This design was run with modified .lib files in place of the original ASAP7 PDK's. Gate delays, capacitances and power were changed (see the excerpt below), so these are not the results of the original ASAP7. The PDK's .lef, .gds and wire RC files are unchanged.

--- src/rtl/handshake_stream_src.sv ---
// handshake_stream_src
// Valid/ready burst source. A start command launches a burst of len_i beats
// carrying base_i, base_i+1, ... (wrapping modulo 2^DW). Each beat waits for
// the post-stage to accept it. An optional number of idle cycles can be
// inserted after every accepted beat except the last one.
//
// Handshake contract: a beat transfers on a rising edge where valid_post_o
// and ready_post_i are both 1. Once valid_post_o is raised, it stays high and
// data_post_o stays stable until that transfer happens. ready_post_i never
// reaches an output combinationally.
module handshake_stream_src #(
    parameter int DW    = 8,
    parameter int LEN_W = 8,
    parameter int GAP_W = 4
) (
    input  logic             clk,
    input  logic             rst_n,
    input  logic             start_i,
    input  logic [LEN_W-1:0] len_i,
    input  logic [DW-1:0]    base_i,
    input  logic [GAP_W-1:0] gap_i,
    output logic             busy_o,
    output logic             done_o,
    output logic             valid_post_o,
    output logic [DW-1:0]    data_post_o,
    input  logic             ready_post_i,
    output logic [15:0]      stall_cnt_o
);

    typedef enum logic [1:0] {
        IDLE = 2'd0,
        SEND = 2'd1,
        GAP  = 2'd2,
        DONE = 2'd3
    } state_t;

    localparam logic [LEN_W-1:0] LEN_ONE  = LEN_W'(1);
    localparam logic [LEN_W-1:0] LEN_ZERO = '0;
    localparam logic [GAP_W-1:0] GAP_ONE  = GAP_W'(1);
    localparam logic [GAP_W-1:0] GAP_ZERO = '0;
    localparam logic [DW-1:0]    DATA_ONE = DW'(1);
    localparam logic [15:0]      STALL_MAX = 16'hFFFF;

    state_t           state;
    logic [LEN_W-1:0] len_r;
    logic [LEN_W-1:0] beat_cnt;
    logic [GAP_W-1:0] gap_r;
    logic [GAP_W-1:0] gap_cnt;

    logic xfer;
    logic stall;
    logic last_beat;
    logic stall_sat;

    // Decode the handshake events of the current cycle from registered state.
    always_comb begin
        xfer      = 1'b0;
        stall     = 1'b0;
        last_beat = 1'b0;
        stall_sat = 1'b0;
        if (state == SEND) begin
            xfer  = valid_post_o & ready_post_i;
            stall = valid_post_o & ~ready_post_i;
        end
        last_beat = (beat_cnt == (len_r - LEN_ONE));
        stall_sat = (stall_cnt_o == STALL_MAX);
    end

    // Burst controller: state, handshake outputs, counters, all registered.
    always_ff @(posedge clk or negedge rst_n) begin
        if (!rst_n) begin
            state        <= IDLE;
            busy_o       <= 1'b0;
            done_o       <= 1'b0;
            valid_post_o <= 1'b0;
            data_post_o  <= '0;
            stall_cnt_o  <= '0;
            beat_cnt     <= '0;
            len_r        <= '0;
            gap_r        <= '0;
            gap_cnt      <= '0;
        end else begin
            case (state)
                IDLE: begin
                    done_o <= 1'b0;
                    if (start_i) begin
                        len_r       <= len_i;
                        gap_r       <= gap_i;
                        beat_cnt    <= '0;
                        stall_cnt_o <= '0;
                        busy_o      <= 1'b1;
                        data_post_o <= base_i;
                        if (len_i != LEN_ZERO) begin
                            // First beat is presented on the cycle after start.
                            state        <= SEND;
                            valid_post_o <= 1'b1;
                        end else begin
                            // Empty burst: straight to the completion pulse.
                            state  <= DONE;
                            done_o <= 1'b1;
                        end
                    end
                end

                SEND: begin
                    if (xfer) begin
                        beat_cnt    <= beat_cnt + LEN_ONE;
                        data_post_o <= data_post_o + DATA_ONE;
                        if (last_beat) begin
                            state        <= DONE;
                            valid_post_o <= 1'b0;
                            done_o       <= 1'b1;
                        end else if (gap_r == GAP_ZERO) begin
                            // Back-to-back: next beat valid immediately.
                            valid_post_o <= 1'b1;
                        end else begin
                            // gap_cnt counts the remaining idle cycles after this one.
                            state        <= GAP;
                            valid_post_o <= 1'b0;
                            gap_cnt      <= gap_r - GAP_ONE;
                        end
                    end else if (stall && !stall_sat) begin
                        stall_cnt_o <= stall_cnt_o + 16'd1;
                    end
                end

                GAP: begin
                    if (gap_cnt == GAP_ZERO) begin
                        state        <= SEND;
                        valid_post_o <= 1'b1;
                    end else begin
                        gap_cnt <= gap_cnt - GAP_ONE;
                    end
                end

                DONE: begin
                    // One-cycle completion pulse; stall_cnt_o keeps its value.
                    state  <= IDLE;
                    done_o <= 1'b0;
                    busy_o <= 1'b0;
                end

                default: begin
                    state        <= IDLE;
                    busy_o       <= 1'b0;
                    done_o       <= 1'b0;
                    valid_post_o <= 1'b0;
                end
            endcase
        end
    end

endmodule

--- config.mk ---
export PLATFORM = asap7
export DESIGN_NAME = handshake_stream_src
export DESIGN_NICKNAME = d
export VERILOG_FILES = /design/src/rtl/handshake_stream_src.sv
export SDC_FILE = /design/constraint.sdc
export NUM_CORES = 1
export LEC_CHECK = 0
export BUFFER_PORTS_ARGS = -buffer_cell BUFx2_ASAP7_75t_R
export CAP_MARGIN = 15
export CORE_MARGIN = 1
export CORE_UTILIZATION = 54
export CORNER = WC
export DETAILED_ROUTE_END_ITERATION = 6
export GPL_TIMING_DRIVEN = 0
export MAX_ROUTING_LAYER = M5
export PLACE_DENSITY_LB_ADDON = 0.08
export SKIP_LAST_GASP = 1
export SYNTH_ARGS = -nofsm -noshare
export SYNTH_HDL_FRONTEND = slang
export SYNTH_SLANG_ARGS = --single-unit
export WC_NLDM_LIB_FILES = /design/modified/asap7sc7p5t_AO_RVT_SS_nldm_211120.lib /design/modified/asap7sc7p5t_INVBUF_RVT_SS_nldm_220122.lib /design/modified/asap7sc7p5t_OA_RVT_SS_nldm_211120.lib /design/modified/asap7sc7p5t_SIMPLE_RVT_SS_nldm_211120.lib /design/modified/asap7sc7p5t_SEQ_RVT_SS_nldm_220123.lib
--- constraint.sdc ---
# times in ps, capacitances in fF
create_clock -name clk -period 870 [get_ports clk]
set_input_delay 130.5 -clock clk [delete_from_list [all_inputs] [get_ports clk]]
set_output_delay 130.5 -clock clk [all_outputs]
set_load 5 [all_outputs]
--- asap7_excerpts/config.mk ---
# From asap7/config.mk (excerpt)
# A value set with ?= is a default, which the design's own settings replace.
export DONT_USE_CELLS          = *x1p*_ASAP7* *xp*_ASAP7*
export DONT_USE_CELLS          += SDF* ICG*
export IO_PLACER_H             ?= M4
export IO_PLACER_V             ?= M5
export PLACE_DENSITY ?= 0.60
export MIN_ROUTING_LAYER       ?= M2
export MIN_CLK_ROUTING_LAYER   ?= M4
export MAX_ROUTING_LAYER       ?= M7
--- asap7_excerpts/tech.lef ---
# From asap7/lef/asap7_tech_1x_201209.lef (excerpt)
LAYER M2
  TYPE ROUTING ;
  DIRECTION HORIZONTAL ;
  WIDTH 0.018 ;
  PITCH 0.045 0.036 ;
END M2
LAYER M3
  TYPE ROUTING ;
  DIRECTION VERTICAL ;
  PITCH 0.036 ;
  WIDTH 0.018 ;
END M3
LAYER M4
  TYPE ROUTING ;
  DIRECTION HORIZONTAL ;
  PITCH 0.048 ;
  WIDTH 0.024 ;
END M4
LAYER M5
  TYPE ROUTING ;
  DIRECTION VERTICAL ;
  PITCH 0.048 ;
  WIDTH 0.024 ;
END M5
LAYER M6
  TYPE ROUTING ;
  DIRECTION HORIZONTAL ;
  PITCH 0.064 ;
  WIDTH 0.032 ;
END M6
LAYER M7
  TYPE ROUTING ;
  DIRECTION VERTICAL ;
  PITCH 0.064 ;
  WIDTH 0.032 ;
  TYPE ROUTING ;
  DIRECTION VERTICAL ;
END M7
# From asap7/lef/asap7sc7p5t_28_R_1x_220121a.lef (excerpt)
SITE asap7sc7p5t
  CLASS CORE ;
  SIZE 0.054 BY 0.270 ;
END asap7sc7p5t
--- asap7_excerpts/setRC.tcl ---
# From asap7/setRC.tcl (excerpt)
# Resistance in kohm and capacitance in fF, per um of wire. Final timing uses extracted values instead.
set_layer_rc -layer M2 -resistance 4.62311E-02 -capacitance 1.84542E-01
set_layer_rc -layer M3 -resistance 3.63251E-02 -capacitance 1.53955E-01
set_layer_rc -layer M4 -resistance 2.03083E-02 -capacitance 1.89434E-01
set_layer_rc -layer M5 -resistance 1.93005E-02 -capacitance 1.71593E-01
set_layer_rc -layer M6 -resistance 1.18619E-02 -capacitance 1.76146E-01
set_layer_rc -layer M7 -resistance 1.25311E-02 -capacitance 1.47030E-01
set_wire_rc -signal -resistance 3.23151E-02 -capacitance 1.73323E-01
set_wire_rc -clock -resistance 5.13971E-02 -capacitance 1.44549E-01
--- asap7_excerpts/modified/cells.lib ---
/* modified .lib: these are not the original PDK's values */
/* Excerpt of the modified library that the flow read. It holds, for a selection of cell families,
   the type with the most total area after synthesis (run 1). It also covers part of the worst setup
   path after layout (run 1). Some of that path's arcs have their delay table, with only the index
   points near the path's slews and loads. Further tables are examples, with their first few index
   points only. All files have the units and conditions of the first. Other cells, attributes and
   tables are omitted. */
/* /design/modified/asap7sc7p5t_AO_RVT_SS_nldm_211120.lib (modified) */
library (asap7sc7p5t_AO_RVT_SS_nldm_211120) {
  delay_model : table_lookup;
  capacitive_load_unit (1,ff);
  leakage_power_unit : "1pW";
  time_unit : "1ps";
  voltage_unit : "1V";
  nom_voltage : 0.63;
  lu_table_template (delay_template_7x7_x1) {
    variable_1 : input_net_transition;
    variable_2 : total_output_net_capacitance;
  }
  power_lut_template (power_template_7x7_x1) {
    variable_1 : input_transition_time;
    variable_2 : total_output_net_capacitance;
  }
  cell (AO21x1_ASAP7_75t_R) {
    area : 0.08748;
    leakage_power () {
      value : 1148.81;
    }
    pin (Y) {
      direction : output;
      function : "(A1 * A2) + (B)";
      max_capacitance : 46.08;
      internal_power () {
        related_pin : "B";
        when : "(!A1 * !A2)";
        rise_power (power_template_7x7_x1) {
          index_1 ("5, 10");
          index_2 ("0.72, 1.44");
          values ( \
            "0.0999066, 0.103184", \
            "0.0970126, 0.100417" \
          );
        }
      }
    }
    pin (A1) {
      direction : input;
      capacitance : 0.509361;
      rise_capacitance : 0.509361;
      fall_capacitance : 0.501989;
    }
    pin (A2) {
      direction : input;
      capacitance : 0.522969;
      rise_capacitance : 0.522734;
      fall_capacitance : 0.522969;
    }
    pin (B) {
      direction : input;
      capacitance : 0.52385;
      rise_capacitance : 0.520088;
      fall_capacitance : 0.52385;
    }
  }
  cell (AO21x2_ASAP7_75t_R) {
    area : 0.10206;
    pin (Y) {
      direction : output;
      function : "(A1 * A2) + (B)";
      max_capacitance : 92.16;
      timing () {
        related_pin : "A2";
        timing_sense : positive_unate;
        timing_type : combinational;
        cell_rise (delay_template_7x7_x1) {
          index_1 ("10, 20");
          index_2 ("1.44, 2.88");
          values ( \
            "29.9364, 35.564", \
            "33.096, 38.6487" \
          );
        }
      }
    }
    pin (A1) {
      direction : input;
      capacitance : 0.509803;
      rise_capacitance : 0.509803;
      fall_capacitance : 0.502944;
    }
    pin (A2) {
      direction : input;
      capacitance : 0.524389;
      rise_capacitance : 0.524389;
      fall_capacitance : 0.524286;
    }
    pin (B) {
      direction : input;
      capacitance : 0.524985;
      rise_capacitance : 0.521269;
      fall_capacitance : 0.524985;
    }
  }
}
/* /design/modified/asap7sc7p5t_INVBUF_RVT_SS_nldm_220122.lib (modified) */
library (asap7sc7p5t_INVBUF_RVT_SS_nldm_211120) {
  lu_table_template (delay_template_7x7_x1) {
    variable_1 : input_net_transition;
    variable_2 : total_output_net_capacitance;
  }
  cell (BUFx2_ASAP7_75t_R) {
    area : 0.0729;
    leakage_power () {
      value : 1716.17;
    }
    pin (Y) {
      direction : output;
      function : "A";
      max_capacitance : 92.16;
    }
    pin (A) {
      direction : input;
      capacitance : 0.43559;
      rise_capacitance : 0.43559;
      fall_capacitance : 0.435482;
    }
  }
  cell (BUFx3_ASAP7_75t_R) {
    area : 0.08748;
    pin (Y) {
      direction : output;
      function : "A";
      max_capacitance : 92.16;
      timing () {
        related_pin : "A";
        timing_sense : positive_unate;
        timing_type : combinational;
        cell_fall (delay_template_7x7_x1) {
          index_1 ("10, 20, 40");
          index_2 ("2.88, 5.76, 11.52");
          values ( \
            "22.9602, 27.3033, 34.9974", \
            "25.7768, 30.1304, 37.8309", \
            "31.1105, 35.4806, 43.178" \
          );
        }
      }
    }
    pin (A) {
      direction : input;
      capacitance : 0.505428;
      rise_capacitance : 0.505384;
      fall_capacitance : 0.505428;
    }
  }
  cell (INVx1_ASAP7_75t_R) {
    area : 0.04374;
    leakage_power () {
      value : 466.724;
    }
    pin (Y) {
      direction : output;
      function : "!A";
      max_capacitance : 46.08;
      timing () {
        related_pin : "A";
        timing_sense : negative_unate;
        timing_type : combinational;
        cell_rise (delay_template_7x7_x1) {
          index_1 ("5, 10");
          index_2 ("0.72, 1.44, 2.88");
          values ( \
            "5.66354, 8.33528, 13.6109", \
            "6.67213, 9.36231, 14.6439" \
          );
        }
      }
    }
    pin (A) {
      direction : input;
      capacitance : 0.665581;
      rise_capacitance : 0.665581;
      fall_capacitance : 0.664829;
    }
  }
}
/* /design/modified/asap7sc7p5t_OA_RVT_SS_nldm_211120.lib (modified) */
library (asap7sc7p5t_OA_RVT_SS_nldm_211120) {
  lu_table_template (delay_template_7x7_x1) {
    variable_1 : input_net_transition;
    variable_2 : total_output_net_capacitance;
  }
  power_lut_template (power_template_7x7_x1) {
    variable_1 : input_transition_time;
    variable_2 : total_output_net_capacitance;
  }
  cell (OA21x2_ASAP7_75t_R) {
    area : 0.10206;
    leakage_power () {
      value : 1197.93;
    }
    pin (Y) {
      direction : output;
      function : "(A1 * B) + (A2 * B)";
      max_capacitance : 92.16;
      internal_power () {
        related_pin : "B";
        when : "(!A1 * A2)";
        rise_power (power_template_7x7_x1) {
          index_1 ("5, 10");
          index_2 ("1.44, 2.88");
          values ( \
            "0.194092, 0.202618", \
            "0.191376, 0.199602" \
          );
        }
      }
    }
    pin (A1) {
      direction : input;
      capacitance : 0.513005;
      rise_capacitance : 0.508331;
      fall_capacitance : 0.513005;
    }
    pin (A2) {
      direction : input;
      capacitance : 0.542924;
      rise_capacitance : 0.542924;
      fall_capacitance : 0.542145;
    }
    pin (B) {
      direction : input;
      capacitance : 0.531608;
      rise_capacitance : 0.531608;
      fall_capacitance : 0.525547;
    }
  }
  cell (OAI21x1_ASAP7_75t_R) {
    area : 0.11664;
    pin (Y) {
      direction : output;
      function : "(!A1 * !A2) + (!B)";
      max_capacitance : 46.08;
      timing () {
        related_pin : "A1";
        timing_sense : negative_unate;
        timing_type : combinational;
        cell_rise (delay_template_7x7_x1) {
          index_1 ("5, 10, 20");
          index_2 ("2.88, 5.76");
          values ( \
            "21.4579, 34.9979", \
            "22.5344, 36.0478", \
            "24.7945, 38.3364" \
          );
        }
      }
    }
    pin (A1) {
      direction : input;
      capacitance : 1.02824;
      rise_capacitance : 1.02824;
      fall_capacitance : 1.01848;
    }
    pin (A2) {
      direction : input;
      capacitance : 0.874367;
      rise_capacitance : 0.874367;
      fall_capacitance : 0.872499;
    }
    pin (B) {
      direction : input;
      capacitance : 1.16756;
      rise_capacitance : 1.16664;
      fall_capacitance : 1.16756;
    }
  }
}
/* /design/modified/asap7sc7p5t_SIMPLE_RVT_SS_nldm_211120.lib (modified) */
library (asap7sc7p5t_SIMPLE_RVT_SS_nldm_211120) {
  lu_table_template (delay_template_7x7_x1) {
    variable_1 : input_net_transition;
    variable_2 : total_output_net_capacitance;
  }
  cell (AND2x4_ASAP7_75t_R) {
    area : 0.1458;
    pin (Y) {
      direction : output;
      function : "(A * B)";
      max_capacitance : 184.32;
      timing () {
        related_pin : "A";
        timing_sense : positive_unate;
        timing_type : combinational;
        cell_rise (delay_template_7x7_x1) {
          index_1 ("40, 80, 160");
          index_2 ("2.88, 5.76");
          values ( \
            "35.8524, 41.4113", \
            "43.0728, 48.8104", \
            "53.2377, 59.2487" \
          );
        }
      }
    }
    pin (A) {
      direction : input;
      capacitance : 1.08621;
      rise_capacitance : 1.08621;
      fall_capacitance : 1.06392;
    }
    pin (B) {
      direction : input;
      capacitance : 1.04296;
      rise_capacitance : 1.04234;
      fall_capacitance : 1.04296;
    }
  }
  cell (AND3x1_ASAP7_75t_R) {
    area : 0.08748;
    leakage_power () {
      value : 1221.32;
    }
    pin (Y) {
      direction : output;
      function : "(A * B * C)";
      max_capacitance : 46.08;
    }
    pin (A) {
      direction : input;
      capacitance : 0.625482;
      rise_capacitance : 0.623632;
      fall_capacitance : 0.625482;
    }
    pin (B) {
      direction : input;
      capacitance : 0.582692;
      rise_capacitance : 0.582692;
      fall_capacitance : 0.572262;
    }
    pin (C) {
      direction : input;
      capacitance : 0.581791;
      rise_capacitance : 0.581791;
      fall_capacitance : 0.569346;
    }
  }
  cell (NAND2x1_ASAP7_75t_R) {
    area : 0.08748;
    leakage_power () {
      value : 826.119;
    }
    pin (Y) {
      direction : output;
      function : "(!A) + (!B)";
      max_capacitance : 46.08;
      timing () {
        related_pin : "A";
        timing_sense : negative_unate;
        timing_type : combinational;
        cell_rise (delay_template_7x7_x1) {
          index_1 ("5, 10");
          index_2 ("0.72, 1.44");
          values ( \
            "14.3414, 18.8888", \
            "15.9167, 20.5032" \
          );
        }
      }
    }
    pin (A) {
      direction : input;
      capacitance : 0.943397;
      rise_capacitance : 0.943397;
      fall_capacitance : 0.910268;
    }
    pin (B) {
      direction : input;
      capacitance : 0.942933;
      rise_capacitance : 0.942839;
      fall_capacitance : 0.942933;
    }
  }
  cell (NOR2x1_ASAP7_75t_R) {
    area : 0.08748;
    leakage_power () {
      value : 784.467;
    }
    pin (Y) {
      direction : output;
      function : "(!A * !B)";
      max_capacitance : 46.08;
      timing () {
        related_pin : "A";
        timing_sense : negative_unate;
        timing_type : combinational;
        cell_rise (delay_template_7x7_x1) {
          index_1 ("5, 10");
          index_2 ("0.72, 1.44, 2.88");
          values ( \
            "11.2952, 15.0618, 22.5127", \
            "12.6172, 16.4117, 23.8933" \
          );
        }
      }
    }
    pin (A) {
      direction : input;
      capacitance : 1.00602;
      rise_capacitance : 0.977008;
      fall_capacitance : 1.00602;
    }
    pin (B) {
      direction : input;
      capacitance : 1.02255;
      rise_capacitance : 1.02255;
      fall_capacitance : 1.02071;
    }
  }
  cell (OR3x1_ASAP7_75t_R) {
    area : 0.08748;
    leakage_power () {
      value : 612.887;
    }
    pin (Y) {
      direction : output;
      function : "(A) + (B) + (C)";
      max_capacitance : 46.08;
    }
    pin (A) {
      direction : input;
      capacitance : 0.58213;
      rise_capacitance : 0.58213;
      fall_capacitance : 0.581345;
    }
    pin (B) {
      direction : input;
      capacitance : 0.541557;
      rise_capacitance : 0.534568;
      fall_capacitance : 0.541557;
    }
    pin (C) {
      direction : input;
      capacitance : 0.542109;
      rise_capacitance : 0.532639;
      fall_capacitance : 0.542109;
    }
  }
  cell (OR4x1_ASAP7_75t_R) {
    area : 0.10206;
    pin (Y) {
      direction : output;
      function : "(A) + (B) + (C) + (D)";
      max_capacitance : 46.08;
      timing () {
        related_pin : "B";
        timing_sense : positive_unate;
        timing_type : combinational;
        cell_fall (delay_template_7x7_x1) {
          index_1 ("20, 40");
          index_2 ("2.88, 5.76");
          values ( \
            "52.3144, 64.3508", \
            "55.2033, 67.2556" \
          );
        }
      }
    }
    pin (A) {
      direction : input;
      capacitance : 0.587227;
      rise_capacitance : 0.587227;
      fall_capacitance : 0.58424;
    }
    pin (B) {
      direction : input;
      capacitance : 0.540473;
      rise_capacitance : 0.53369;
      fall_capacitance : 0.540473;
    }
    pin (C) {
      direction : input;
      capacitance : 0.536204;
      rise_capacitance : 0.527824;
      fall_capacitance : 0.536204;
    }
    pin (D) {
      direction : input;
      capacitance : 0.556443;
      rise_capacitance : 0.546208;
      fall_capacitance : 0.556443;
    }
  }
  cell (TIEHIx1_ASAP7_75t_R) {
    area : 0.04374;
    leakage_power () {
      value : 0.880246;
    }
    pin (H) {
      direction : output;
      function : "1";
    }
  }
  cell (XOR2x2_ASAP7_75t_R) {
    area : 0.16038;
    leakage_power () {
      value : 2205.33;
    }
    pin (Y) {
      direction : output;
      function : "(A * !B) + (!A * B)";
      max_capacitance : 92.16;
      timing () {
        related_pin : "A";
        timing_sense : positive_unate;
        timing_type : combinational;
        when : "!B";
        cell_rise (delay_template_7x7_x1) {
          index_1 ("5, 10, 20");
          index_2 ("1.44, 2.88");
          values ( \
            "28.185, 33.3946", \
            "29.4278, 34.6263", \
            "31.5687, 36.767" \
          );
        }
      }
    }
    pin (A) {
      direction : input;
      capacitance : 0.754057;
      rise_capacitance : 0.697321;
      fall_capacitance : 0.754057;
    }
    pin (B) {
      direction : input;
      capacitance : 0.802029;
      rise_capacitance : 0.802029;
      fall_capacitance : 0.794905;
    }
  }
}
/* /design/modified/asap7sc7p5t_SEQ_RVT_SS_nldm_220123.lib (modified) */
library (asap7sc7p5t_SEQ_RVT_SS_nldm_220123) {
  lu_table_template (delay_template_7x7) {
    variable_1 : input_net_transition;
    variable_2 : total_output_net_capacitance;
  }
  power_lut_template (passive_power_template_7x1) {
    variable_1 : input_transition_time;
  }
  cell (DFFASRHQNx1_ASAP7_75t_R) {
    area : 0.37908;
    leakage_power () {
      value : 2963.25;
    }
    pin (QN) {
      direction : output;
      function : "IQN";
      max_capacitance : 46.08;
      timing () {
        related_pin : "CLK";
        timing_sense : non_unate;
        timing_type : rising_edge;
        cell_fall (delay_template_7x7) {
          index_1 ("40, 80");
          index_2 ("2.88, 5.76, 11.52");
          values ( \
            "65.1543, 76.6517, 94.9732", \
            "71.344, 82.8531, 101.177" \
          );
        }
      }
    }
    pin (CLK) {
      direction : input;
      capacitance : 0.516439;
      rise_capacitance : 0.516439;
      fall_capacitance : 0.515741;
      internal_power () {
        when : "(!D * !RESETN * !SETN * !QN)";
        rise_power (passive_power_template_7x1) {
          index_1 ("5, 10, 20");
          values ( \
            "0.339629, 0.337114, 0.33313" \
          );
        }
      }
    }
    pin (D) {
      direction : input;
      capacitance : 0.628095;
      rise_capacitance : 0.628095;
      fall_capacitance : 0.620815;
    }
    pin (RESETN) {
      direction : input;
      capacitance : 0.83779;
      rise_capacitance : 0.83779;
      fall_capacitance : 0.834269;
    }
    pin (SETN) {
      direction : input;
      capacitance : 1.22143;
      rise_capacitance : 1.22143;
      fall_capacitance : 1.22082;
    }
    ff (IQN,IQNN) {
      clear : "!SETN";
      clocked_on : "CLK";
      next_state : "!D";
      preset : "!RESETN";
    }
  }
}
(results with the modified .lib)
# Yosys cells after proc, flatten, opt, wreduce, memory -nomap -nowiden
# Cells that the tools add are included.
[totals]
n_memories = 0
mem_bits_rw = 0
output_inout_bits = 27
rom_bits = 0
register_bits = 53
latchBits = 0
[op_classes]
add_sub_neg = 6
bitwise_logic = 3
div = 0
n_mul = 0
n_lt_le_gt_ge = 0
muxes = 38
n_reduce_logical = 19
shift = 0
n_eq_ne = 16
[ops]
columns = ["operator", "n"]
rows = [
  ["two-way mux 16 bit", 3],
  ["two-way mux 8 bit", 4],
  ["case mux 16 bit (2 select lines)", 1],
  ["case mux 8 bit (2 select lines)", 2],
  ["inequality test 2 bit, second input constant", 9],
  ["adder 16 x 1 -> 16 bit, second input constant", 1],
  ["adder 8 x 1 -> 8 bit, second input constant", 2],
  ["equality test 16 bit, second input constant", 1],
  ["two-way mux 4 bit", 4],
  ["two-way mux 1 bit", 13],
  ["two-way mux 2 bit", 6],
  ["AND reduction 5 bit", 2],
  ["equality test 8 bit", 1],
  ["logical NOT 4 bit", 2],
  ["case mux 2 bit (4 select lines)", 1],
  ["case mux 4 bit (2 select lines)", 1],
  ["AND reduction 4 bit", 2],
  ["nonzero test 8 bit", 1],
  ["subtractor 4 x 1 -> 4 bit, second input constant", 2],
  ["subtractor 8 x 1 -> 8 bit, second input constant", 1],
  ["case mux 1 bit (3 select lines)", 2],
  ["AND reduction 3 bit", 2],
  ["nonzero test 2 bit", 3],
  ["nonzero test 3 bit", 2],
  ["other kinds (11)", 14],
]

# Logic depth before layout (Yosys ltp)
# Gate-level depths: netlist (run 1).
[logic_depth]
ltp_word = 7
ltp_mapped = 9

# Worst setup path before layout (run 1)
# No wires, ideal clock.
[synth_path]
path_type = "flip-flop to flip-flop"
from = "register stall_cnt_o[0]"
to = "register stall_cnt_o[7]"
n_path_buf = 2
setup_time_ps = 19.3
slack_ps = 464.6
path_stages_with_launch = 10
t_arrival_ps = 386.1
cell_sequence = "DFFASRHQNx1 OR4x1 OR5x1 OR5x1 BUFx3 OAI21x1 AND2x4 BUFx6f AO21x1 AO22x2"
[synth_via]
elab_chain_cells = 5
[synth_lines]
columns = ["item", "line", "text"]
rows = [
  ["from (decl)", "27", "output logic [15:0] stall_cnt_o"],
  ["from (signal assigned)", "123", "stall_cnt_o <= stall_cnt_o + 16'd1;"],
  ["branches (longest 5 deep; another with adder 16 x 1 -> 16 bit)", "-", ""],
]
# Parallel ways; which one is timed is not known. The select of a mux whose other input is x is not followed.
# A chain may end at the register's enable or synchronous reset.

# Worst setup path in the final report (run 1)
[layout_path]
from = "register stall_cnt_o[1]"
to = "register stall_cnt_o[12]"
# The elaborated chain is that of the path after synthesis.

# Use of the excerpt's cells after synthesis (run 1)
[synth_cell_usage]
columns = ["cell", "n", "area_um2"]
rows = [
  ["DFFASRHQNx1", 53, 20.091],
  ["AO21x1", 52, 4.549],
  ["OA21x2", 26, 2.654],
  ["OAI21x1", 17, 1.983],
  ["AND3x1", 22, 1.925],
  ["INVx1", 41, 1.793],
  ["OR3x1", 16, 1.400],
  ["NOR2x1", 15, 1.312],
  ["BUFx2", 16, 1.166],
  ["XOR2x2", 7, 1.123],
  ["NAND2x1", 9, 0.787],
  ["OR4x1", 7, 0.714],
  ["BUFx3", 4, 0.350],
  ["AO21x2", 3, 0.306],
  ["AND2x4", 1, 0.146],
  ["TIEHIx1", 1, 0.044],
  ["types not in the excerpt (18)", 71, 8.981],
  ["total", 361, 49.324],
]

# Cell delays on the worst setup path of the routed design (run 1)
# Loads are pin plus wire capacitance. Wire resistance can move a delay away from a plain table lookup.
[layout_path_start]
path_type = "flip-flop to flip-flop"
launch_clk_at_ps = 66.6
[layout_arcs]
columns = ["cell", "arc", "edge_in_out", "input_wire_delay_ps", "input_transition_ps", "output_load_fF", "arc_delay_ps", "out_arrival_ps"]
rows = [
  ["DFFASRHQNx1", "CLK -> QN", "rise -> fall", 0.0, 60.1, 3.42, 70.2, 136.7],
  ["OR4x1", "B -> Y", "fall -> fall", 0.4, 37.5, 3.61, 57.6, 194.8],
  ["OR5x1", "E -> Y", "fall -> fall", 0.5, 38.3, 3.38, 70.4, 265.8],
  ["OR5x1", "E -> Y", "fall -> fall", 0.3, 39.7, 0.55, 54.1, 320.1],
  ["BUFx3", "A -> Y", "fall -> fall", 0.0, 17.1, 4.72, 27.5, 347.7],
  ["OAI21x1", "A1 -> Y", "fall -> rise", 0.4, 18.6, 3.55, 27.5, 375.6],
  ["AND2x4", "A -> Y", "rise -> rise", 0.3, 46.3, 3.59, 38.3, 414.2],
  ["BUFx6f", "A -> Y", "rise -> rise", 0.2, 21.1, 7.09, 24.2, 438.5],
  ["AO21x1", "B -> Y", "rise -> rise", 0.8, 18.3, 0.62, 23.0, 462.3],
  ["AO21x2", "A2 -> Y", "rise -> rise", 0.0, 16.0, 0.71, 29.0, 491.4],
]
[layout_capture]
t_arrival_ps = 491.4
required_ps = 919.4
slack_ps = 427.9

(results with the modified .lib)
==> results of run 1 <==
[placed cells by master, fill, tap and decap left out, types with 2 or more instances in the layout]
master,count
BUFx2,71
DFFASRHQNx1,53
TIEHIx1,53
AO21x1,52
INVx1,41
OA21x2,26
AND3x1,22
OAI21x1,17
OR3x1,16
NOR2x1,15
OR2x2,10
AND2x2,9
NAND2x1,9
OR4x1,7
BUFx3,7
OA211x2,7
XOR2x2,7
AOI21x1,7
XNOR2x2,6
AND4x1,4
OAI22x1,4
AND5x1,4
AOI22x1,4
AO21x2,3
AO221x1,3
OR5x1,2
BUFx6f,2
AND5x2,2
AOI211x1,2
AO22x1,2
BUFx12,2
[worst max-delay path, stage by stage, from the launching register on]
cell and delay [ps]:
DFFASRHQNx1 70, OR4x1 58, OR5x1 70, OR5x1 54, BUFx3 28, OAI21x1 27, AND2x4 38, BUFx6f 24
AO21x1 23, AO21x2 29
[sequential cells by signal (all words and copies together) (netlist names)]
| name | flops |
|---|---|
| beat_cnt | 8 |
| busy_o | 1 |
| data_post_o | 8 |
| done_o | 1 |
| gap_cnt | 4 |
| gap_r | 4 |
| len_r | 8 |
| stall_cnt_o | 16 |
| state | 2 |
| valid_post_o | 1 |
[area by class of cell]
type	count	area, sq um
multi-input cells	244	25.59
clock buffers	8	0.6269
repair buffers	53	4.432
well taps	70	2.041
flip-flops and latches	53	20.09
fillers	542	31.11
inverters	41	1.793
tie cells	53	2.318
plain buffers	22	1.808
[final timing paths]
path                                      from              end  slack (ps)  depth (start not counted)
min in group asynchronous                rst_n   data_post_o[5]          72                          1
worst max-delay path            stall_cnt_o[1]  stall_cnt_o[12]         428                          9
worst min-delay path                gap_cnt[1]       gap_cnt[1]          51                          1
worst min register to register      gap_cnt[1]       gap_cnt[1]          51                          1
max in group asynchronous                rst_n         len_r[1]         694                          3
worst max register to register  stall_cnt_o[1]  stall_cnt_o[12]         428                          9
[where the power goes]
part           switching [mW]  leakage (nW)  total (mW)  internal (mW)
registers              0.0224          86.1       0.151          0.129
logic                   0.110           318       0.240          0.130
clock network          0.0187          8.15      0.0275        0.00883
total                   0.151           412       0.419          0.267
[stage by stage]
step	util [%]	std cells	hold WS (ps)
finish	65.36	544	50.69
global route	65.36	544	51.22
CTS	65.36	544	49.94
detailed placement	64.66	536	50.59
global placement	63.78	533	49.90
floorplan	-	413	47.81
[routing by layer]
metal  vias to the layer above  share of wire (%)
M5                           0                2.8
M1                        1429                  -
M2                        2100                 39
M6                           0                  0
M3                         208                 51
M4                          36                7.9
M7                           -                  0
[kinds of logic (layout without fill, tap and decap cells)]
| family | count (synthesis) | in the layout | synth area share (%) |
|---|---|---|---|
| flip-flops | 53 | 53 | 40.73 |
| other | 1 | 53 | 0.08868 |
| XOR/XNOR | 13 | 13 | 4.227 |
| AO/OA/AOI/OAI | 129 | 129 | 27.82 |
| AND/OR/NAND/NOR | 102 | 102 | 19.83 |
| buffers and inverters | 63 | 124 | 7.301 |
==> impl_metrics.env, run 1 <==
export IMPL_cts_buffer_depth=2
export IMPL_setup_viol=0
export IMPL_syn_to_final_growth_pct=19.01
export IMPL_grt_usage_pct=11.59
export IMPL_p_per_area_nw_per_um2=7130
export IMPL_cp_max_fo=10
export IMPL_ios=51
export IMPL_initial_utilization_pct=54.92
export IMPL_numClockSinks=53
export IMPL_floorplan_die_width_um=11.56
export IMPL_min_period_over_period_pct=50.81
export IMPL_wl_m2_um=375
export IMPL_peakVddDrop_v=0.002214
export IMPL_status="finished, final reports clean"
export IMPL_grt_pass1_wl_um=1589
export IMPL_grt_busiest_layer="M2"
export IMPL_start_kind="flip-flop"
export IMPL_use_m2_pct=20.38
export IMPL_yosys_top_cells_area="DFFASRHQNx1, AO21x1, OA21x2"
export IMPL_grt_max_degree=20
export IMPL_via_per_inst=6.936
export IMPL_num_rows=35
export IMPL_wl_m3_um=491
export IMPL_setup_ws_ps=428.0
export IMPL_max_freq_mhz=2262
export IMPL_synth_seq_cells=53
export IMPL_min_path_type="reg2reg"
export IMPL_drive_above_1_share_pct=33.12
export IMPL_synth_top_area_share_pct=40.73
export IMPL_drt_pass1_iterations=3
export IMPL_cts_inserted_buffers=5
export IMPL_dieArea_sq_um=133.6
export IMPL_portBuffers=50
export IMPL_gp_congestion=0.5645
export IMPL_synth_warning_count=1
export IMPL_cap_viol_max_count=0
export IMPL_detail_route_antenna_nets=0
export IMPL_ctsRootBufferMaster="BUFx2"
export IMPL_yosysMostFrequentCell="DFFASRHQNx1"
export IMPL_arrival_ps=491
export IMPL_clock_latency_ps=66
export IMPL_fin_area_sq_um=58.70
export IMPL_vias=3773
export IMPL_endpoint_kind="flip-flop"
export IMPL_diodes=0
export IMPL_drtIter0Drc=77
export IMPL_period_needed_ps=442.1
export IMPL_synthTopCellsByCount="DFFASRHQNx1, AO21x1, INVx1"
export IMPL_yosysSeqAreaShare_pct=40.73
export IMPL_yosysUniqueCellTypes=34
export IMPL_wl_m4_um=77
export IMPL_wl_per_cell_um=1.787
export IMPL_grt_pass1_vias=3475
export IMPL_h_tree_depth=2
export IMPL_crit_required_ps=919
export IMPL_grtUsagem3_pct=18.82
export IMPL_drc=0
export IMPL_syn_cell_area_sq_um=49.32
export IMPL_slew_headroom_pct=68.34
export IMPL_path_clk_slew_ps=60
export IMPL_num_nets_final=497
export IMPL_critical_path_class="reg2reg"
export IMPL_cts_setup_buffers=0
export IMPL_power_mw=0.4185
export IMPL_hold_viol_final=0
export IMPL_place_ws_ps=439.2
export IMPL_core_area_sq_um=89.81
export IMPL_worst_pin_slew_ps=101.3
export IMPL_placed_cell_area_sq_um=58.07
export IMPL_finClkSkew_ps=7.543
export IMPL_async_flop_share_pct=100.0
export IMPL_ys_flop_type="DFFASRHQNx1"
export IMPL_avgSynthCellArea_sq_um=0.1366
export IMPL_drt_total_wl_um=972
export IMPL_synthCells=361
export IMPL_cts_tree="built"
export IMPL_cts_resized=0
export IMPL_grt_use_m4_pct=1.843
export IMPL_die_height_um=11.56
export IMPL_dp_hpwl_um=750.6
export IMPL_rsz0062_at_grt="false"
export IMPL_synth_top_cell_by_area="DFFASRHQNx1"
export IMPL_hold_buffers=0
export IMPL_grt_overflow=0
export IMPL_p_leak_nw=411.9
export IMPL_finalSetupTns_ps=0
export IMPL_slew_viol_final=0
Power figures use the tool's default switching activity.
==> inputs of run 2 (changes only) <==
- CORE_UTILIZATION: 54 -> 53
- clock period: 870 -> 370 ps (I/O delays scaled with it)
(results with the modified .lib)
==> run 2 against run 1 <==
  * The run now ends with negative setup slack unresolved
  * Critical path depth is the same
  * Power grew 150%
  * Worst setup slack lost 450 ps
  * Global-route usage grew 0.56 points
  * Critical path type unchanged
==> impl_metrics.env, run 2 (synthesis gave the netlist of run 1 again) <==
export IMPL_status="complete, but fails checks"
export IMPL_violations="negative setup slack"
export IMPL_cts_tree="built"
export IMPL_h_tree_depth=2
export IMPL_layout_common_cells="BUFx2, DFFASRHQNx1, TIEHIx1"
export IMPL_via_per_inst=6.757
export IMPL_largest_register="stall_cnt_o"
export IMPL_numClockSinks=53
export IMPL_start_kind="flip-flop"
export IMPL_drive_above_1_share_pct=37.33
export IMPL_grt_pass1_vias=3598
export IMPL_p_leak_nw=468.8
export IMPL_hold_path_depth=3
export IMPL_cap_viol_max_count=0
export IMPL_endpoint_kind="flip-flop"
export IMPL_slew_headroom_pct=67.09
export IMPL_ctsRootBufferMaster="BUFx2"
export IMPL_core_area_sq_um=90.83
export IMPL_vias=3858
export IMPL_slew_viol_final=0
export IMPL_worstPathCellList="BUFx6f, AND5x2, AND5x1, OR4x1, AND5x2, AOI21x1, BUFx3, AOI21x1, AO21x1"
export IMPL_setup_ws_ps=-20.68
export IMPL_layout_cells_non_filler=571
export IMPL_min_path_type="in2reg"
export IMPL_r2r_start="len_r[2]"
export IMPL_final_common_cell="BUFx2"
export IMPL_clock_latency_ps=67
export IMPL_p_per_area_nw_per_um2=16810
export IMPL_grt_overflow=0
export IMPL_cp_max_fo=5
export IMPL_slowest_delay_ps=63
export IMPL_rsz0062_at_grt="true"
export IMPL_peakVddDrop_v=0.005921
export IMPL_grt_pass1_wl_um=1680
export IMPL_grt_max_degree=23
export IMPL_hold_viol_final=0
export IMPL_initial_utilization_pct=54.30
export IMPL_dieArea_sq_um=135.6
export IMPL_cts_buffer_depth=2
export IMPL_period_needed_ps=390.7
export IMPL_drc=0
export IMPL_place_ws_ps=-61.13
export IMPL_portBuffers=50
export IMPL_arrival_ps=439
export IMPL_drt_pass1_iterations=4
export IMPL_ios=51
export IMPL_r2r_cells=9
export IMPL_die_height_um=11.65
export IMPL_critical_path_class="reg2reg"
export IMPL_path_clk_slew_ps=60
export IMPL_drt_total_wl_um=1029
export IMPL_place_inst=535
export IMPL_drtIter0Drc=55
export IMPL_critPathSlowestCell="AND5x2"
export IMPL_dp_hpwl_um=739.1
export IMPL_worst_pin_slew_ps=105.3
export IMPL_largest_reg_flops=16
export IMPL_wl_per_cell_um=1.802
export IMPL_syn_to_final_growth_pct=24.59
export IMPL_detail_route_antenna_nets=0
export IMPL_hold_end="data_post_o[6]"
export IMPL_cp_startpoint="len_r[2]"
export IMPL_r2r_setup_slack_ps=-21
export IMPL_num_rows=35
export IMPL_fin_area_sq_um=61.45
export IMPL_n_fill_cell=535
export IMPL_grt_usage_pct=12.15
export IMPL_diodes=0
export IMPL_num_nets_final=524
export IMPL_r2r_end="gap_cnt[0]"
export IMPL_max_freq_mhz=2560
export IMPL_crit_required_ps=418
export IMPL_finalSetupTns_ps=-79.66
export IMPL_min_period_over_period_pct=105.6
export IMPL_placed_cell_area_sq_um=58.04
export IMPL_power_mw=1.033
export IMPL_gp_congestion=0.5646
export IMPL_finClkSkew_ps=8.834
export IMPL_floorplan_die_width_um=11.65
export IMPL_setup_viol=5
export IMPL_worstHoldStart="base_i[6]"
export IMPL_cts_inserted_buffers=5
run 2: critical path: cells and delay by family (launching register included):
kind                   cells  cell delay (ps)
buffers and inverters      2               47
AO/OA/AOI/OAI              3               70
flip-flops                 1               54
AND/OR/NAND/NOR            4              199
run 2: metrics by stage:
step / hold slack, ps / util (%)
floorplan: 39.68 / -
global placement: 50.67 / 63.19
detailed placement: 51.06 / 63.90
CTS: 1.962 / 66.82
global route: 5.659 / 67.66
finish: 12.09 / 67.66
run 2: area by class of cell:
cell class | count | area, sq um | area share, %
multi-input combinational | 244 | 25.84 | 42.04
clock buffer | 8 | 0.6269 | 1.020
timing repair buffer | 84 | 7.203 | 11.72
buffer | 18 | 1.531 | 2.491
tap | 70 | 2.041 | 3.321
inverter | 41 | 1.808 | 2.942
tie | 53 | 2.318 | 3.772
sequential | 53 | 20.09 | 32.69
run 2: routing by layer:
metal  wire, um  vias to the layer above  track usage [%]
M7            0                        -                -
M6            0                        0                -
M5           29                        0            2.051
M4           82                       33            1.980
M3          514                      201            18.82
M2          403                     2141            22.57
M1            -                     1483                -
run 2: how the worst max path moves through the flow:
stage / to / slack, ps / cells after the start
after CTS: gap_cnt[0] / -28 / 8
after floorplan: stall_cnt_o[7] / -34 / 9
after global placement: stall_cnt_o[7] / -58 / 9
after detailed placement: stall_cnt_o[7] / -61 / 9
after global routing: gap_cnt[0] / -28 / 9
final: gap_cnt[0] / -21 / 9
run 2: where the power goes:
part / switching [mW] / total, mW / internal (mW)
logic: 0.271 / 0.613 / 0.342
registers: 0.0525 / 0.355 / 0.302
clock network: 0.0441 / 0.0649 / 0.0208
run 2: what timing repair did:
item	CTS	global route
gates resized for setup	4	4
endpoints found under the setup margin	21	22
setup buffers	20	9
endpoints found under the hold margin	0	11
gates cloned	2	0
pin swaps	12	11
hold buffers	0	1
==> inputs of run 3 (changes only) <==
- CORE_UTILIZATION: 53 -> 54
- CTS_BUF_LIST: default -> BUFx2_ASAP7_75t_R BUFx4_ASAP7_75t_R BUFx8_ASAP7_75t_R
(results with the modified .lib)
==> run 3 against run 2 <==
  * The flow still finishes with violations (negative setup slack)
  * Global-route usage is 0.28 points higher
  * Cell area is 0.55% lower
  * Sequential cell count stayed put
  * Critical path depth stayed put
  * Final cell count is 1.2% lower
  * Register-to-register slack better by 6 ps
  * Maximum frequency is 1.4% higher
  * First-iteration DRC count is 71% higher
  * Clock skew is 2.5 ps higher
  * Critical path type unchanged
  * Largest power group unchanged
==> impl_metrics.env, run 3 (synthesis gave the netlist of run 1 again) <==
export IMPL_layout_common_cells="BUFx2, DFFASRHQNx1, TIEHIx1"
export IMPL_portBuffers=50
export IMPL_start_kind="flip-flop"
export IMPL_status="complete, but fails checks"
export IMPL_n_fill_cell=517
export IMPL_power_frac_comb_pct=59.8
export IMPL_cts_buffer_depth=2
export IMPL_slew_headroom_pct=66.09
export IMPL_drt_total_wl_um=1025
export IMPL_cap_viol_max_count=0
export IMPL_final_common_cell="BUFx2"
export IMPL_dieArea_sq_um=133.6
export IMPL_numClockSinks=53
export IMPL_cp_common_cell="AOI21x1"
export IMPL_violations="negative setup slack"
export IMPL_critPathSlowestCell="DFFASRHQNx1"
export IMPL_initial_utilization_pct=54.92
export IMPL_diodes=0
export IMPL_critical_path_class="reg2reg"
export IMPL_grt_usage_pct=12.42
export IMPL_setup_viol=5
export IMPL_vias=3826
export IMPL_layout_cells_non_filler=564
export IMPL_finalSetupTns_ps=-49.67
export IMPL_peakVddDrop_v=0.005157
export IMPL_hold_viol_final=0
export IMPL_num_nets_final=517
export IMPL_cts_inserted_buffers=5
export IMPL_floorplan_die_width_um=11.56
export IMPL_dp_hpwl_um=750.3
export IMPL_die_height_um=11.56
export IMPL_period_needed_ps=385.1
export IMPL_arrival_ps=434
export IMPL_core_area_sq_um=89.81
export IMPL_detail_route_antenna_nets=0
export IMPL_endpoint_kind="flip-flop"
export IMPL_drive_above_1_share_pct=36.64
export IMPL_ios=51
export IMPL_grt_max_degree=23
export IMPL_grt_pass1_wl_um=1699
export IMPL_path_clk_slew_ps=66
export IMPL_seqPwrFrac_pct=34.2
export IMPL_p_switching_mw=0.3686
export IMPL_p_per_area_nw_per_um2=16850
export IMPL_intPower_mw=0.6609
export IMPL_cp_top_family="simple AND/OR/NAND/NOR gates"
export IMPL_cts_tree="built"
export IMPL_largest_register="stall_cnt_o"
export IMPL_drt_pass1_iterations=4
export IMPL_crit_required_ps=418
export IMPL_wl_per_cell_um=1.817
export IMPL_via_per_inst=6.784
export IMPL_clock_latency_ps=69
export IMPL_place_inst=535
export IMPL_max_freq_mhz=2596
export IMPL_cp_max_fo=3
export IMPL_gp_congestion=0.5591
export IMPL_setup_ws_ps=-15.14
export IMPL_worstPathCellList="BUFx6f, XOR2x2, AND4x1, AO211x2, AND5x2, AOI21x1, BUFx3, AOI21x1, AO21x1"
export IMPL_h_tree_depth=2
export IMPL_drc=0
export IMPL_grt_overflow=0
export IMPL_largest_reg_flops=16
export IMPL_grt_pass1_vias=3645
export IMPL_swShare_pct=35.79
export IMPL_min_path_type="in2async"
export IMPL_rsz0062_at_grt="true"
export IMPL_slowest_delay_ps=66
export IMPL_finClkSkew_ps=11.30
export IMPL_p_leak_nw=463.2
export IMPL_drtIter0Drc=94
export IMPL_clkPwrFrac_pct=6.0
export IMPL_slew_viol_final=0
export IMPL_ctsRootBufferMaster="BUFx2"
export IMPL_syn_to_final_growth_pct=23.91
export IMPL_min_period_over_period_pct=104.1
export IMPL_critPathBufInv=2
export IMPL_worst_pin_slew_ps=108.5
export IMPL_num_rows=35
run 3: cell types whose count changed in the layout (fill, tap and decap cells not counted):
cell	delta
NOR2x2	+1
AND2x4	+1
AND2x2	-1
BUFx6f	+4
BUFx3	-12
INVx2	+2
BUFx12f	+1
NOR2x1	-1
BUFx4	+1
BUFx16f	-1
BUFx2	-2
run 3: worst reg2reg max path, delay by kind of cell, from the launching register on:
family	cells	stage delay (ps)
flops	1	66
compound gates	4	100
buf+inv	2	52
simple gates	2	106
xor+xnor	1	41
run 3: final cells by class:
cell class | instances | area (sq um) | share of cell area, %
plain buffers | 18 | 1.531 | 2.505
clock buffers | 6 | 0.4666 | 0.7634
clock inverters | 2 | 0.1166 | 0.1908
inverters | 41 | 1.808 | 2.958
multi-input cells | 244 | 25.95 | 42.46
flip-flops and latches | 53 | 20.09 | 32.87
well taps | 70 | 2.041 | 3.340
tie cells | 53 | 2.318 | 3.793
repair buffers | 77 | 6.794 | 11.12
run 3: final timing paths:
path / from / end / slack, ps / cells past startpoint
max in group asynchronous: rst_n / gap_cnt[0] / 282 / 2
hold reg to reg: gap_cnt[1] / gap_cnt[1] / 50 / 1
hold / removal: rst_n / data_post_o[2] / 6 / 1
min in group clk: base_i[6] / data_post_o[6] / 13 / 3
setup reg to reg: len_r[3] / gap_cnt[0] / -15 / 9
setup / recovery: len_r[3] / gap_cnt[0] / -15 / 9
run 3: power groups by stage:
stage	sequential (mW)	combinational [mW]	clock (mW)
after floorplan	0.355	0.495	0
after global placement	0.361	0.557	0
after detailed placement	0.362	0.564	0
after CTS	0.352	0.610	0.0626
after global routing	0.357	0.639	0.0663
final	0.352	0.616	0.0620
run 3: layer usage:
| metal | vias to the layer above | global-route usage [%] | wire [um] |
|---|---|---|---|
| M7 | - | - | 0 |
| M6 | 0 | - | 0 |
| M5 | 0 | 2.371 | 32 |
| M4 | 43 | 1.665 | 74 |
| M3 | 186 | 19.64 | 520 |
| M2 | 2128 | 22.72 | 398 |
| M1 | 1469 | - | - |
run 3: per-stage QoR:
step | area (sq um) | setup WS [ps] | hold WS, ps | util [%] | total power, mW
3_5_place_dp | 57.98 | -58.19 | 50.78 | 64.56 | 0.9263
6_report | 61.12 | -15.14 | 6.107 | 68.05 | 1.030
4_1_cts | 61.02 | -23.52 | 6.384 | 67.94 | 1.025
3_3_place_gp | 57.40 | -56.87 | 50.30 | 63.91 | 0.9183
2_1_floorplan | 51.72 | -33.58 | 39.68 | - | 0.8500
5_1_grt | 61.12 | -18.37 | 4.013 | 68.05 | 1.062
run 3: what timing repair did:
action                                  in CTS  in global routing
hold buffers                                 0                  0
endpoints found under the setup margin      22                 23
gates resized for setup                     12                  5
cloned                                       1                  0
setup buffers                               23                  1
pin swaps                                   18                 14
